===== config.mk =====
export PLATFORM = asap7
export DESIGN_NAME = serial_add_sequencer
export DESIGN_NICKNAME = d
export VERILOG_FILES = /design/src/rtl/serial_add_pkg.sv /design/src/rtl/add3_slice.sv /design/src/rtl/serial_add_sequencer.sv
export SDC_FILE = /design/constraint.sdc
export NUM_CORES = 1
export LEC_CHECK = 0
export BUFFER_PORTS_ARGS = -buffer_cell BUFx3_ASAP7_75t_R
export CAP_MARGIN = 30
export CELL_PAD_IN_SITES_DETAIL_PLACEMENT = 0
export CELL_PAD_IN_SITES_GLOBAL_PLACEMENT = 1
export CORE_AREA = 1 1 10.6 10.8
export CORNER = TC
export DETAILED_ROUTE_END_ITERATION = 10
export DIE_AREA = 0 0 11.6 11.8
export GPL_TIMING_DRIVEN = 0
export PLACE_DENSITY_LB_ADDON = 0.08
export SLEW_MARGIN = 20
export SYNTH_ARGS = -nofsm -noshare
export SYNTH_HDL_FRONTEND = slang
export SYNTH_HIERARCHICAL = 1
export SYNTH_MINIMUM_KEEP_SIZE = 0
export SYNTH_SLANG_ARGS = --single-unit

===== constraint.sdc =====
# times in ps, capacitances in fF
create_clock -name clk -period 890 [get_ports clk]
set_input_delay 133.5 -clock clk [delete_from_list [all_inputs] [get_ports clk]]
set_output_delay 133.5 -clock clk [all_outputs]
set_load 3 [all_outputs]

===== src/rtl/serial_add_pkg.sv =====
// Shared types and helpers for the serial slice adder sequencer.
package serial_add_pkg;

    localparam int SLICE_W = 3;

    typedef enum logic [1:0] {
        IDLE = 2'd0,
        RUN  = 2'd1,
        DONE = 2'd2
    } state_t;

    function automatic int slice_count(input int width);
        return width / SLICE_W;
    endfunction

endpackage


===== src/rtl/add3_slice.sv =====
// Purely combinational 3-bit ripple-carry slice adder.
module add3_slice
    import serial_add_pkg::*;
(
    input  logic [SLICE_W-1:0] a,
    input  logic [SLICE_W-1:0] b,
    input  logic               cin,
    output logic [SLICE_W-1:0] sum,
    output logic               cout
);

    assign {cout, sum} = {1'b0, a} + {1'b0, b} + {{SLICE_W{1'b0}}, cin};

endmodule


===== src/rtl/serial_add_sequencer.sv =====
// Wide adder built from one 3-bit slice, one slice per clock, LSB first.
// Optional saturation on carry-out is enabled by defining SERIAL_ADD_SAT_EN.
module serial_add_sequencer
    import serial_add_pkg::*;
#(
    parameter int WIDTH = 12
) (
    input  logic             clk,
    input  logic             rst,
    input  logic             in_valid,
    output logic             in_ready,
    input  logic [WIDTH-1:0] a,
    input  logic [WIDTH-1:0] b,
    input  logic             cin,
    output logic             out_valid,
    input  logic             out_ready,
    output logic [WIDTH-1:0] sum,
    output logic             cout,
`ifdef SERIAL_ADD_SAT_EN
    output logic             ovf,
`endif
    output logic             busy
);

    localparam int SLICES = slice_count(WIDTH);
    localparam int IDX_W  = (SLICES > 1) ? $clog2(SLICES) : 1;

    if ((WIDTH <= 0) || ((WIDTH % SLICE_W) != 0)) begin : g_bad_width
        $error("serial_add_sequencer: WIDTH must be a positive multiple of 3");
    end

    state_t             state_q, state_d;
    logic               in_ready_q, out_valid_q;
    logic [WIDTH-1:0]   a_q, b_q, sum_q;
    logic               carry_q;
    logic [IDX_W-1:0]   idx_q;
    logic               accept, last;
    logic [SLICE_W-1:0] slice_sum;
    logic               slice_cout;

    add3_slice u_slice (
        .a    (a_q[idx_q*SLICE_W +: SLICE_W]),
        .b    (b_q[idx_q*SLICE_W +: SLICE_W]),
        .cin  (carry_q),
        .sum  (slice_sum),
        .cout (slice_cout)
    );

    always_comb begin
        state_d = state_q;
        accept  = 1'b0;
        last    = 1'b0;
        case (state_q)
            IDLE: begin
                if (in_valid && in_ready_q) begin
                    accept  = 1'b1;
                    state_d = RUN;
                end
            end
            RUN: begin
                last = (idx_q == IDX_W'(SLICES - 1));
                if (last) state_d = DONE;
            end
            DONE: begin
                if (out_ready) state_d = IDLE;
            end
            default: state_d = IDLE;
        endcase
    end

    // Handshake flags are registered from the next state so neither depends
    // combinationally on in_valid/out_ready, and in_ready stays low in reset.
    always_ff @(posedge clk or posedge rst) begin
        if (rst) begin
            state_q     <= IDLE;
            in_ready_q  <= 1'b0;
            out_valid_q <= 1'b0;
        end else begin
            state_q     <= state_d;
            in_ready_q  <= (state_d == IDLE);
            out_valid_q <= (state_d == DONE);
        end
    end

    always_ff @(posedge clk) begin
        if (accept) begin
            a_q <= a;
            b_q <= b;
        end
    end

    always_ff @(posedge clk or posedge rst) begin
        if (rst) begin
            sum_q   <= '0;
            carry_q <= 1'b0;
            idx_q   <= '0;
        end else if (accept) begin
            sum_q   <= '0;
            carry_q <= cin;
            idx_q   <= '0;
        end else if (state_q == RUN) begin
            sum_q[idx_q*SLICE_W +: SLICE_W] <= slice_sum;
            carry_q <= slice_cout;
            idx_q   <= last ? '0 : idx_q + IDX_W'(1);
`ifdef SERIAL_ADD_SAT_EN
            if (last && slice_cout) sum_q <= '1;
`endif
        end
    end

`ifdef SERIAL_ADD_SAT_EN
    logic ovf_q;

    always_ff @(posedge clk or posedge rst) begin
        if (rst) begin
            ovf_q <= 1'b0;
        end else if (accept || (state_d == IDLE)) begin
            ovf_q <= 1'b0;
        end else if ((state_q == RUN) && last && slice_cout) begin
            ovf_q <= 1'b1;
        end
    end

    assign ovf = ovf_q;
`endif

    assign in_ready  = in_ready_q;
    assign out_valid = out_valid_q;
    assign sum       = sum_q;
    assign cout      = carry_q;
    assign busy      = (state_q == RUN);

endmodule


Yosys cells after proc, flatten, opt, wreduce, memory -nomap -nowiden
Cells that the tools add are included.
{ "totals": {"ff_bits": 43, "input_bits": 29, "output_inout_bits": 16, "wordCells": 40} }
{ "classes": {"add_sub_neg": 4, "n_mul": 1, "eq_ne": 4, "shifts": 4, "muxes": 15, "reduce_logical": 4} }
{ "ops": {"columns": ["op", "n"], "rows": [
  ["$neg A4 Y34", 1],
  ["$shift A3 B34 Y12 const A", 1],
  ["$shiftx A3 B34 Y12", 1],
  ["$mux W12", 2],
  ["$shiftx A12 B5 Y3", 2],
  ["$bwmux W12", 1],
  ["$mux W2", 6],
  ["$eq A2 B2 Y1 const B", 3],
  ["$pmux W2 S3", 1],
  ["$mux W1", 5],
  ["$add A3 B3 Y4", 1],
  ["$add A4 B1 Y4", 1],
  ["$logic_not A2 Y1", 2],
  ["$mul A2 B2 Y4 const B", 1],
  ["$add A2 B1 Y2 const B", 1],
  ["$eq A2 B1 Y1 const B", 1],
  ["$reduce_bool A2 Y1", 1],
  ["$logic_and A1 B1 Y1", 1]
]} }

Depth between registers and ports, before layout
Gate-level depths: netlist of the first run.
{ "logic_depth": {"word_depth": 8, "mapped_depth": 12, "ltp_nobuf": 10} }

By module
Netlist of the first run, hierarchy kept.
{ "modules_own_cells": {"columns": ["mod", "n_inst", "cells_per_inst", "area_each_um2", "seq_area_each_um2"], "rows": [
  ["serial_add_sequencer", 1, 210, 27.979, 13.822],
  ["add3_slice", 1, 10, 1.196, 0.000]
]} }

Least setup slack after synthesis of the first run
Ideal clock, no wire load.
{ "synth_path": {"path_kind": "register -> register", "start": "register idx_q[1]", "end": "register sum_q[10], in the netlist sum[10]", "setup_ps": 8.5, "arrival_ps": 376.2, "required_time_ps": 881.5, "path_slack_ps": 505.2, "path_stages_with_launch": 9, "n_path_buf": 2, "period_less_slack_ps": 384.8, "path_cell_list": "DFFASRHQNx1 > BUFx3 > BUFx2 > OA211x2 > AO21x1 > FAx1 > FAx1 > OR3x1 > OA211x2"} }
{ "synth_via": {"elab_chain_len": 8, "word_cells_on_any_way": 11, "classes_between": "add/sub: 3; mul: 1; shift: 4; mux: 3"} }
{ "synth_rtl": {"columns": ["item", "line", "text"], "rows": [
  ["start, declared", "serial_add_sequencer.sv:36", "logic [IDX_W-1:0] idx_q;"],
  ["start signal, assigned", "serial_add_sequencer.sv:104", "idx_q <= last ? '0 : idx_q + IDX_W'(1);"],
  ["$mul A2 B2 Y4 (*)", "serial_add_sequencer.sv:42, serial_add_sequencer.sv:43", null],
  ["$shiftx A12 B5 Y3, on equally long branches", "serial_add_sequencer.sv:42, serial_add_sequencer.sv:43", null],
  ["$add A3 B3 Y4 (*)", "add3_slice.sv:12", "assign {cout, sum} = {1'b0, a} + {1'b0, b} + {{SLICE_W{1'b0}}, cin};"],
  ["$add A4 B1 Y4 (*)", "add3_slice.sv:12", null],
  ["named net slice_sum[1]", "serial_add_sequencer.sv:38", "logic [SLICE_W-1:0] slice_sum;"],
  ["$shiftx A3 B34 Y12 (*)", "serial_add_sequencer.sv:102", "sum_q[idx_q*SLICE_W +: SLICE_W] <= slice_sum;"],
  ["$bwmux W12 (*)", "serial_add_sequencer.sv:102", null],
  ["$mux W12 (*)", "serial_add_sequencer.sv:101", "end else if (state_q == RUN) begin"],
  ["$mux W12 (*)", "serial_add_sequencer.sv:97", "end else if (accept) begin"],
  ["end signal, assigned by index", "serial_add_sequencer.sv:102", null],
  ["end, declared", "serial_add_sequencer.sv:34", "logic [WIDTH-1:0] a_q, b_q, sum_q;"]
]} }
The timed path passes the listed nets; every way through them passes the cells marked *. The select of a mux whose other input is x is not followed.
A chain may end at the register's enable or synchronous reset.

Worst setup path after layout of the first run
Ends and elaborated chain as after synthesis.

==> results by group, run 1 <==
Power and ir drop
  – P_leak: approximately 28 nW
  – Comb power frac: 56.7%
  – Switching portion of total power: 39.5%
  – Pwr dens: ~9300 mW/mm^2
  – Int Pwr: between 0.2 and 0.25 mW
  – Sequential power share: 34.1%
  – Clock share of power: 9.2%
  – Net Sw Power: 0.135 mW
  – Maximum vdd drop: about 1600 uV

Placement
  – Port bufs: 44
  – Final HPWL DP: 438 um
  – GP Congestion: 0.508
  – Placed cell count: 353

Cells and area
  – Ant. Diodes: 0
  – Non-filler instance count after layout: about 360
  – Layout cell share with drive strength beyond 1: a little under two fifths
  – Storage element area: around 14 um^2
  – Area Growth Syn to Fin: 25.5%
  – Final #Nets: between 300 and 400
  – Multi-input logic area: between 10 and 15 um^2
  – Layout fillers: around 500

Drt
  – Vias: 2024
  – Final ANT Viol Nets: 0
  – Post-DR wirelength/cell: between 1.5 and 2 um
  – M3 wire length: 276 um
  – Vias per std cell: 5.61
  – # DRC: 0
  – DR iter-0 viols: 43
  – Wire length on M2: 260 um
  – DR pass1 iterations: 3
  – Final WL: 596 um
  – M4 routed WL: 35 um

Run status
  – Status: finished, final reports clean

Die
  – Die Wd: 11.6 um
  – Std cell rows: 36
  – Ports: 45
  – Core Box Area: approximately 93 um^2
  – Die H: 11.8 um
  – Starting Density: 31.4%
  – Die ar.: ~140 um^2

Global route
  – Overall Global Routing Usage: 5.69%
  – Total gr overflow: 0
  – Number of global-route vias before repair: 1975
  – Largest net degree at the start of global routing: 19
  – First-pass GRT wire length: 963 um

Job
  – Max Cap Viol: 0

Setup path
  – CP endpoint kind: flop
  – Startpoint Class: flop
  – Critical path type: flop to flop
  – Worst setup path start: idx_q[1]$_DFFE_PP0P_
  – Worst r2r path cells: 8
  – Req. time, crit path: 942 ps
  – CP Data Arrival Time: between 400 and 500 ps
  – Reg2reg start: idx_q[1]$_DFFE_PP0P_
  – Max Fanout on Critical Path: 10

STA
  – Post-route setup TNS: 0 ps
  – Final Hold Viols: 0
  – Final min period: about 440 ps
  – Worst-Margin Slew: 157 ps
  – Post-Route Skew: 5.50 ps
  – Final period utilization: between 40 and 50%
  – Setup violators final: 0
  – Slew margin rel.: 51.1%
  – FMAX: 2.27 GHz
  – RSZ-0062 raised after global routing: no
  – Slew Viols, Final: 0

CTS
  – Clock sink total: 42
  – Max Buffers Root-to-Sink: 2
  – CTS Hold Buffers Added: 0
  – CTS H-tree lvls: 2
  – Clk Latency, worst-skew pair: 56 ps
  – Worst-path clk slew: 41 ps
  – Setup bufs post-CTS: 0
  – CTS tree: built
  – TritonCTS Buffers: 5
  – Root buf cell: BUFx2
  – Post-CTS resize count: 0

Synthesis
  – Syn avg cell area: 0.133 um^2
  – Synth warn: 33
  – Post-synth cell types: 29
  – Sequential cell area fraction in the yosys report: 47.4%
  – Synth Instances: 220
  – Synthesis-stage register bit count: 42
  – Synthesized cell area: between 20 and 30 um^2

Min path
  – Worst min path class: flop to flop
  – Hold path start: b_q[0]$_DFFE_PP_
  – Hold path depth: 2
==> critical path, cell delays in order, from the launching register on <==
cell	delay (ps)
DFFASRHQNx1	63
BUFx3	31
BUFx2	43
OA211x2	40
AO21x1	28
FAx1	43
FAx1	105
OR3x1	45
OA211x2	35
==> kinds of logic (layout without fill, tap and decap cells) <==
group	count (synthesis)	in the layout	synth area share [%]
compound gates	60	60	20.2
buf+inv	49	101	9.70
xor+xnor	2	2	1.15
other cells	1	18	0.150
simple gates	62	62	19.1
fa+ha+maj	4	4	2.30
flops	42	42	47.4
==> layout make-up <==
cell class / instances / share of cell area (%)
plain buffers: 12 / 2.95
multi-input cells: 128 / 34.1
repair buffers: 44 / 10.5
tie cells: 18 / 2.15
flip-flops and latches: 42 / 37.8
clock inverters: 1 / 0.279
well taps: 72 / 5.73
inverters: 37 / 4.78
clock buffers: 7 / 1.75
==> Yosys cell counts, drive strengths merged <==
library cell / n / area, um^2
NAND2: 17 / 1.49
NAND3: 1 / 0.160
TIEHI: 1 / 0.0437
AOI211: 1 / 0.175
AND2: 12 / 1.05
OR4: 4 / 0.423
OA211: 18 / 2.10
MAJ: 2 / 0.262
AND3: 2 / 0.175
AO21: 39 / 3.41
FA: 2 / 0.408
OR3: 4 / 0.350
BUF: 12 / 1.08
INV: 37 / 1.75
OR2: 2 / 0.175
DFFASRHQN: 18 / 6.82
OA21: 2 / 0.204
NOR2: 19 / 1.66
XNOR2: 2 / 0.335
DFFHQN: 24 / 7.00
AND4: 1 / 0.102
==> registers in the layout, summed over array words and instances (netlist names) <==
signal	cells
a_q	12
state_q	1
b_q	12
idx_q	2
out_valid	1
sum	12
cout	1
in_ready	1
==> power groups by stage <==
stage	Sequential [mW]	Combinational, mW	Clock, mW
final	0.117	0.194	0.0314
after detailed placement	0.119	0.196	0
after CTS	0.117	0.196	0.0322
after global routing	0.118	0.206	0.0340
after floorplan	0.118	0.159	0
after global placement	0.120	0.196	0
==> metal layers <==
metal	part of all wire, %	GRT usage (%)
M3	46	11.0
M5	3.9	2.24
M4	5.9	1.83
M7	0	0
M6	0	0
M2	44	12.9
==> path summary, 6_finish.rpt <==
kind                                       endpoint  slack (ps)
worst max-delay path            sum[10]$_DFFE_PP0P_         449
worst min-delay path               b_q[0]$_DFFE_PP_          63
worst max register to register  sum[10]$_DFFE_PP0P_         449
worst min register to register     b_q[0]$_DFFE_PP_          63
max in group asynchronous       sum[11]$_DFFE_PP0P_         752
min in group asynchronous        in_ready$_DFF_PP0_         107
==> through the flow <==
stage | setup slack, ps | hold slack (ps) | area [um^2] | util [%] | power [mW]
after floorplan | 505 | 63.3 | 29.9 | - | 0.277
after global placement | 454 | 64.8 | 35.9 | 38.6 | 0.315
after detailed placement | 455 | 64.7 | 35.9 | 38.6 | 0.315
after CTS | 446 | 63.7 | 36.6 | 39.4 | 0.345
after global routing | 432 | 67.7 | 36.6 | 39.4 | 0.359
final | 449 | 63.2 | 36.6 | 39.4 | 0.342
==> placed cells by master, fill, tap and decap left out, drive strengths merged <==
cell type and instances:
BUF 63, AO21 39, INV 38, DFFHQN 24
NOR2 19, OA211 18, DFFASRHQN 18, TIEHI 18
NAND2 17, AND2 12, OR3 4, OR4 4
AND3 2, OR2 2, OA21 2, MAJ 2
FA 2, XNOR2 2, AND4 1, NAND3 1
AOI211 1
(Power assumes the default switching activity.)
==> inputs of run 2 (changes only) <==
==> constraint.sdc (replaced) <==
# times in ps, capacitances in fF
create_clock -name clk -period 370 [get_ports clk]
set_input_delay 55.5 -clock clk [delete_from_list [all_inputs] [get_ports clk]]
set_output_delay 55.5 -clock clk [all_outputs]
set_load 3 [all_outputs]
==> run 2 against run 1 <==
The flow now finishes with violations (negative setup slack). Highest routed layer unchanged. Maximum frequency increased by 19%. Power rose to 2.6 times the previous value. Via count is 2.0% lower.
==> results by group, run 2 (same netlist as run 1, synthesis figures left out) <==
Drt
  – # DRC: 0 (unchanged)
  – Final ANT Viol Nets: 0 (unchanged)
  – Post-DR wirelength/cell: 1.60 um (-3.2%)
  – DR iter-0 viols: 29 (-33%)
  – DR pass1 iterations: 4 (+1)
  – Vias per std cell: 5.39 (-3.8%)
  – Vias: 1984 (-2.0%)
  – Final WL: 588 um (-1.3%)

STA
  – Final Hold Viols: 0 (unchanged)
  – Worst-Margin Slew: 153 ps (-3.43 ps)
  – Post-Route Skew: 6.65 ps (+1.15 ps)
  – Final period utilization: 100% (+51 points)
  – Final setup margin: -0.508 ps (-449 ps)
  – Final min period: 371 ps (-70.9 ps)
  – RSZ-0062 raised after global routing: yes
  – Post-route setup TNS: -0.508 ps (-0.508 ps)
  – Setup violators final: 1 (+1)
  – FMAX: 2.70 GHz (+19%)
  – Slew margin rel.: 52.2% (+1.1 points)
  – Min Hold Slack: 10.1 ps (-53.2 ps)
  – Slew Viols, Final: 0 (unchanged)

Global route
  – Number of global-route vias before repair: 1963 (-0.61%)
  – Largest net degree at the start of global routing: 19 (unchanged)
  – First-pass GRT wire length: 954 um (-0.93%)
  – Total gr overflow: 0 (unchanged)
  – Overall Global Routing Usage: 5.53% (-0.16 points)

Setup path
  – CP Data Arrival Time: 422 ps (-72 ps)
  – Crit path buffers/inverters: 3 (+1)
  – Cell family with most CP delay: adder cells
  – CP endpoint kind: flop
  – Slowest cell delay on critical path: 68 ps (-38 ps)
  – Req. time, crit path: 422 ps (-521 ps)
  – Startpoint Class: flop
  – Worst R2R Setup Slack: -0.5 ps (-449 ps)
  – CP max-delay cell: DFFASRHQNx1
  – Max Fanout on Critical Path: 10 (unchanged)
  – Critical path type: flop to flop
  – Worst path cell trace: BUFx6f > BUFx12f > OA211x2 > AO21x1 > FAx1 > FAx1 > BUFx3 > OR3x1 > OA211x2

Cells and area
  – Non-filler instance count after layout: 368 (+1.9%)
  – Highest-count cells in the layout ignoring fill and taps: BUFx3 (54), AO21x1 (39), INVx1 (32)
  – Post-route cell area: 37.8 um^2 (+3.3%)
  – Ant. Diodes: 0 (unchanged)
  – Area Growth Syn to Fin: 29.6%
  – Final #Nets: 326 (+2.2%)
  – Layout cell share with drive strength beyond 1: 38.5% (+1.1 points)
  – Commonest non-fill, non-tap cell in the layout: BUFx3
  – Layout fillers: 533 (+6.8%)

CTS
  – Clk Latency, worst-skew pair: 57 ps (about the same)
  – Clock sink total: 42 (unchanged)
  – CTS Hold Buffers Added: 0 (unchanged)
  – Max Buffers Root-to-Sink: 2 (unchanged)
  – Worst-path clk slew: 43 ps (+2 ps)
  – CTS tree: built
  – CTS H-tree lvls: 2 (unchanged)
  – TritonCTS Buffers: 5 (unchanged)
  – Root buf cell: BUFx2

Run status
  – Failing checks: negative setup slack
  – Status: finished with violations

Power and ir drop
  – P_leak: 29.5 nW (+7.0%)
  – Maximum vdd drop: 5460 uV (+240%)
  – Tot Pwr: 0.900 mW (+160%)
  – Pwr dens: 23800 mW/mm^2 (+150%)

Placement
  – Placed inst area: 36.0 um^2 (+0.28%)
  – Port bufs: 44 (unchanged)
  – Final HPWL DP: 438 um (unchanged)
  – GP Congestion: 0.528 (+4.1%)
  – Placed cell count: 353 (unchanged)

Die
  – Core Box Area: 92.9 um^2 (unchanged)
  – Die H: 11.8 um (unchanged)
  – Std cell rows: 36 (unchanged)
  – Die ar.: 137 um^2 (unchanged)
  – Ports: 45 (unchanged)
  – Starting Density: 31.4% (unchanged)
  – Die Wd: 11.6 um (unchanged)

Job
  – Max Cap Viol: 0 (unchanged)

Min path
  – Worst min path class: input pin to flop
-- run 2: cell types whose count changed in the layout (fill, tap and decap cells not counted), moves of 2 or more --
cell	delta
BUFx2	-3
BUFx3	+4
BUFx6f	+3
INVx3	+2
-- run 2: stage by stage --
step                      setup slack, ps  util [%]
after floorplan                     0.179         -
after global placement              -52.6      38.7
after detailed placement            -48.4      38.7
after CTS                            2.60      40.4
after global routing                -11.8      40.7
final                              -0.508      40.7
-- run 2: power breakdown --
part	switching (mW)	internal [mW]
Clock	0.0461	0.0422
Combinational	0.249	0.281
Sequential	0.0414	0.240
Total	0.337	0.563
-- run 2: worst paths after layout --
path	endpoint	from	cells past startpoint
max in group asynchronous	state_q[0]$_DFF_PP0_	rst	2
worst min register to register	a_q[1]$_DFFE_PP_	a_q[1]$_DFFE_PP_	2
worst max-delay path	sum[10]$_DFFE_PP0P_	idx_q[1]$_DFFE_PP0P_	9
worst min-delay path	b_q[5]$_DFFE_PP_	b[5]	2
worst max register to register	sum[10]$_DFFE_PP0P_	idx_q[1]$_DFFE_PP0P_	9
min in group asynchronous	sum[1]$_DFFE_PP0P_	rst	2
-- run 2: routing by layer --
layer / wire [um] / global-route usage [%] / up-vias
M4: 39 / 2.21 / 26
M2: 240 / 11.8 / 1055
M7: 0 / 0 / -
M3: 284 / 11.3 / 69
M6: 0 / 0 / 0
M1: - / - / 834
M5: 24 / 1.65 / 0
-- run 2: what timing repair did --
item / CTS / global route
pin swaps: 2 / 2
cloned: 0 / 0
setup buffers: 5 / 2
setup endpoints to repair: 6 / 5
resized for setup: 5 / 2
-- run 2: cell type report --
class | count | area [um^2] | share of cell area (%)
flip-flops and latches | 42 | 13.8 | 36.5
multi-input cells | 128 | 12.5 | 33.0
repair buffers | 51 | 4.55 | 12.0
well taps | 72 | 2.10 | 5.55
inverters | 37 | 1.76 | 4.66
plain buffers | 12 | 1.40 | 3.70
clock buffers | 6 | 0.802 | 2.12
tie cells | 18 | 0.787 | 2.08
clock inverters | 2 | 0.117 | 0.308
==> inputs of run 3 (changes only) <==
--- a/config.mk
+++ b/config.mk
@@ -9,10 +9,10 @@
 export CAP_MARGIN = 30
 export CELL_PAD_IN_SITES_DETAIL_PLACEMENT = 0
 export CELL_PAD_IN_SITES_GLOBAL_PLACEMENT = 1
-export CORE_AREA = 1 1 10.6 10.8
+export CORE_AREA = 1 1 9.8 10
 export CORNER = TC
 export DETAILED_ROUTE_END_ITERATION = 10
-export DIE_AREA = 0 0 11.6 11.8
+export DIE_AREA = 0 0 10.8 11
 export GPL_TIMING_DRIVEN = 0
 export PLACE_DENSITY_LB_ADDON = 0.08
 export SLEW_MARGIN = 20
==> constraint.sdc (replaced) <==
# times in ps, capacitances in fF
create_clock -name clk -period 370 [get_ports clk]
set_input_delay 37 -clock clk [delete_from_list [all_inputs] [get_ports clk]]
set_output_delay 37 -clock clk [all_outputs]
set_load 3 [all_outputs]
==> run 3 against run 2 <==
The flow now finishes without violations. Hold slack worse by 3.7 ps. Sequential cell count stayed put. Count of clock-buffer cells in the layout is 2 higher. Cell count is 1.1% higher. Combinational power is 4.2% lower. Sequential power hardly changed. Non-clock buffer count is 10 higher. Register-to-register slack hardly changed. Routed wire length is 6.1% lower. Clock power is 26% lower. Largest power group unchanged.
==> results by group, run 3 (same netlist as run 1, synthesis figures left out) <==
CTS
  – Clk Latency, worst-skew pair: 54 ps (-2 ps)
  – Clock sink total: 42 (unchanged)
  – CTS H-tree lvls: 2 (unchanged)
  – CTS tree: built
  – TritonCTS Buffers: 5 (unchanged)
  – Root buf cell: BUFx2
  – Max Buffers Root-to-Sink: 2 (unchanged)
  – Worst-path clk slew: 39 ps (-4 ps)

STA
  – Final min period: 370 ps (-0.549 ps)
  – Final Hold Viols: 0 (unchanged)
  – Slew margin rel.: 53.2% (+1.1 points)
  – FMAX: 2.70 GHz (+0.15%)
  – Setup violators final: 0 (-1)
  – Worst-Margin Slew: 150 ps (-3.45 ps)
  – RSZ-0062 raised after global routing: yes
  – Post-route setup TNS: 0 ps (+0.508 ps)
  – Final period utilization: 100% (-0.15 points)
  – Slew Viols, Final: 0 (unchanged)
  – Min Hold Slack: 6.39 ps (-3.66 ps)
  – Final setup margin: 0.0416 ps (+0.549 ps)
  – Post-Route Skew: 5.23 ps (-1.42 ps)

Drt
  – Final ANT Viol Nets: 0 (unchanged)
  – Final WL: 552 um (-6.1%)
  – # DRC: 0 (unchanged)
  – DR iter-0 viols: 64 (+120%)
  – Post-DR wirelength/cell: 1.48 um (-7.1%)
  – DR pass1 iterations: 3 (-1)
  – Vias per std cell: 5.44 (+0.87%)
  – Vias: 2023 (+2.0%)

Die
  – Die ar.: 119 um^2 (-13%)
  – Die H: 11 um (-6.8%)
  – Ports: 45 (unchanged)
  – Starting Density: 37.4% (+6.0 points)
  – Core Box Area: 77.9 um^2 (-16%)
  – Die Wd: 10.8 um (-6.9%)
  – Std cell rows: 33 (-8.3%)

Setup path
  – CP Data Arrival Time: 420 ps (-2 ps)
  – Critical Path End: sum[10]$_DFFE_PP0P_
  – Critical path type: flop to flop
  – Startpoint Class: flop
  – CP max-delay cell: DFFASRHQNx1
  – Worst r2r path cells: 10 (+1)
  – Worst setup path start: idx_q[1]$_DFFE_PP0P_
  – Worst R2R Setup Slack: 0.04 ps (about the same)
  – Worst path cell trace: BUFx6f > BUFx6f > NAND2x1 > OA211x2 > AO21x1 > FAx1 > FAx1 > BUFx3 > OR3x1 > OA211x2
  – Slowest cell delay on critical path: 66 ps (-2 ps)
  – Reg2reg start: idx_q[1]$_DFFE_PP0P_
  – Reg-to-Reg End: sum[10]$_DFFE_PP0P_
  – Req. time, crit path: 420 ps (-2 ps)
  – Max Fanout on Critical Path: 4 (-6)
  – CP endpoint kind: flop

Run status
  – Status: finished, final reports clean

Power and ir drop
  – Pwr dens: 22600 mW/mm^2 (-5.1%)
  – Tot Pwr: 0.855 mW (-5.0%)
  – Maximum vdd drop: 4310 uV (-21%)
  – P_leak: 29.2 nW (-0.90%)

Min path
  – Hold path depth: 3 (+1)
  – Worst min path class: input pin to flop

Cells and area
  – Ant. Diodes: 0 (unchanged)
  – Layout cell share with drive strength beyond 1: 40.8% (+2.3 points)
  – Highest-count cells in the layout ignoring fill and taps: BUFx3 (52), AO21x1 (39), INVx1 (31)
  – Area Growth Syn to Fin: 29.8%
  – Commonest non-fill, non-tap cell in the layout: BUFx3
  – Final #Nets: 336 (+3.1%)
  – Post-route cell area: 37.9 um^2 (+0.15%)
  – Non-filler instance count after layout: 372 (+1.1%)
  – Post-layout utilization of the core: 48.6% (+7.9 points)

Global route
  – Largest net degree at the start of global routing: 19 (unchanged)
  – Number of global-route vias before repair: 2046 (+4.2%)
  – First-pass GRT wire length: 916 um (-4.0%)
  – Overall Global Routing Usage: 6.10% (+0.57 points)
  – Total gr overflow: 0 (unchanged)

Placement
  – Port bufs: 44 (unchanged)
  – Final HPWL DP: 412 um (-5.7%)
  – Pre-CTS setup slack: -48.6 ps (-0.190 ps)
  – Placed cell count: 347 (-1.7%)
  – GP Congestion: 0.521 (-1.3%)
  – Placed inst area: 35.8 um^2 (-0.49%)

Job
  – Max Cap Viol: 0 (unchanged)
## run 3: worst min path at each step
stage,slack [ps],end,from
detailed placement,61,a_q[5]$_DFFE_PP_,a[5]
floorplan,45,a_q[4]$_DFFE_PP_,a[4]
global route,2,out_valid$_DFF_PP0_,out_ready
finish,6,in_ready$_DFF_PP0_,out_ready
global placement,60,a_q[5]$_DFFE_PP_,a[5]
CTS,4,in_ready$_DFF_PP0_,out_ready
## run 3: layout make-up
class,count,area (um^2)
tap,66,1.92
multi-input combinational,128,12.5
fill,452,40.1
inverter,37,1.76
tie,18,0.787
clock buffer,8,0.612
timing repair buffer,61,5.22
buffer,12,1.27
sequential,42,13.8
## run 3: power by group
part | switching (mW) | internal (mW)
Sequential | 0.0417 | 0.240
Combinational | 0.244 | 0.263
Clock | 0.0417 | 0.0238
## run 3: per-layer routing
metal	vias up	global-route usage, %	routed length [um]
M6	0	0	0
M5	0	1.99	20
M4	22	2.94	49
M3	88	12.1	259
M1	853	-	-
M2	1060	12.9	223
M7	-	0	0
## run 3: what timing repair did
action / CTS / global route
resized for setup: 0 / 4
setup endpoints to repair: 5 / 5
endpoints found under the hold margin: 12 / 0
hold buffers: 12 / 0
pin swaps: 2 / 2
setup buffers: 5 / 0
## run 3: worst max-delay path, delay by kind of cell, from the launching register on
kind            cells  cell delay (ps)
compound gates      3               99
fa+ha+maj           2               99
buf+inv             3               66
flops               1               66
simple gates        2               35
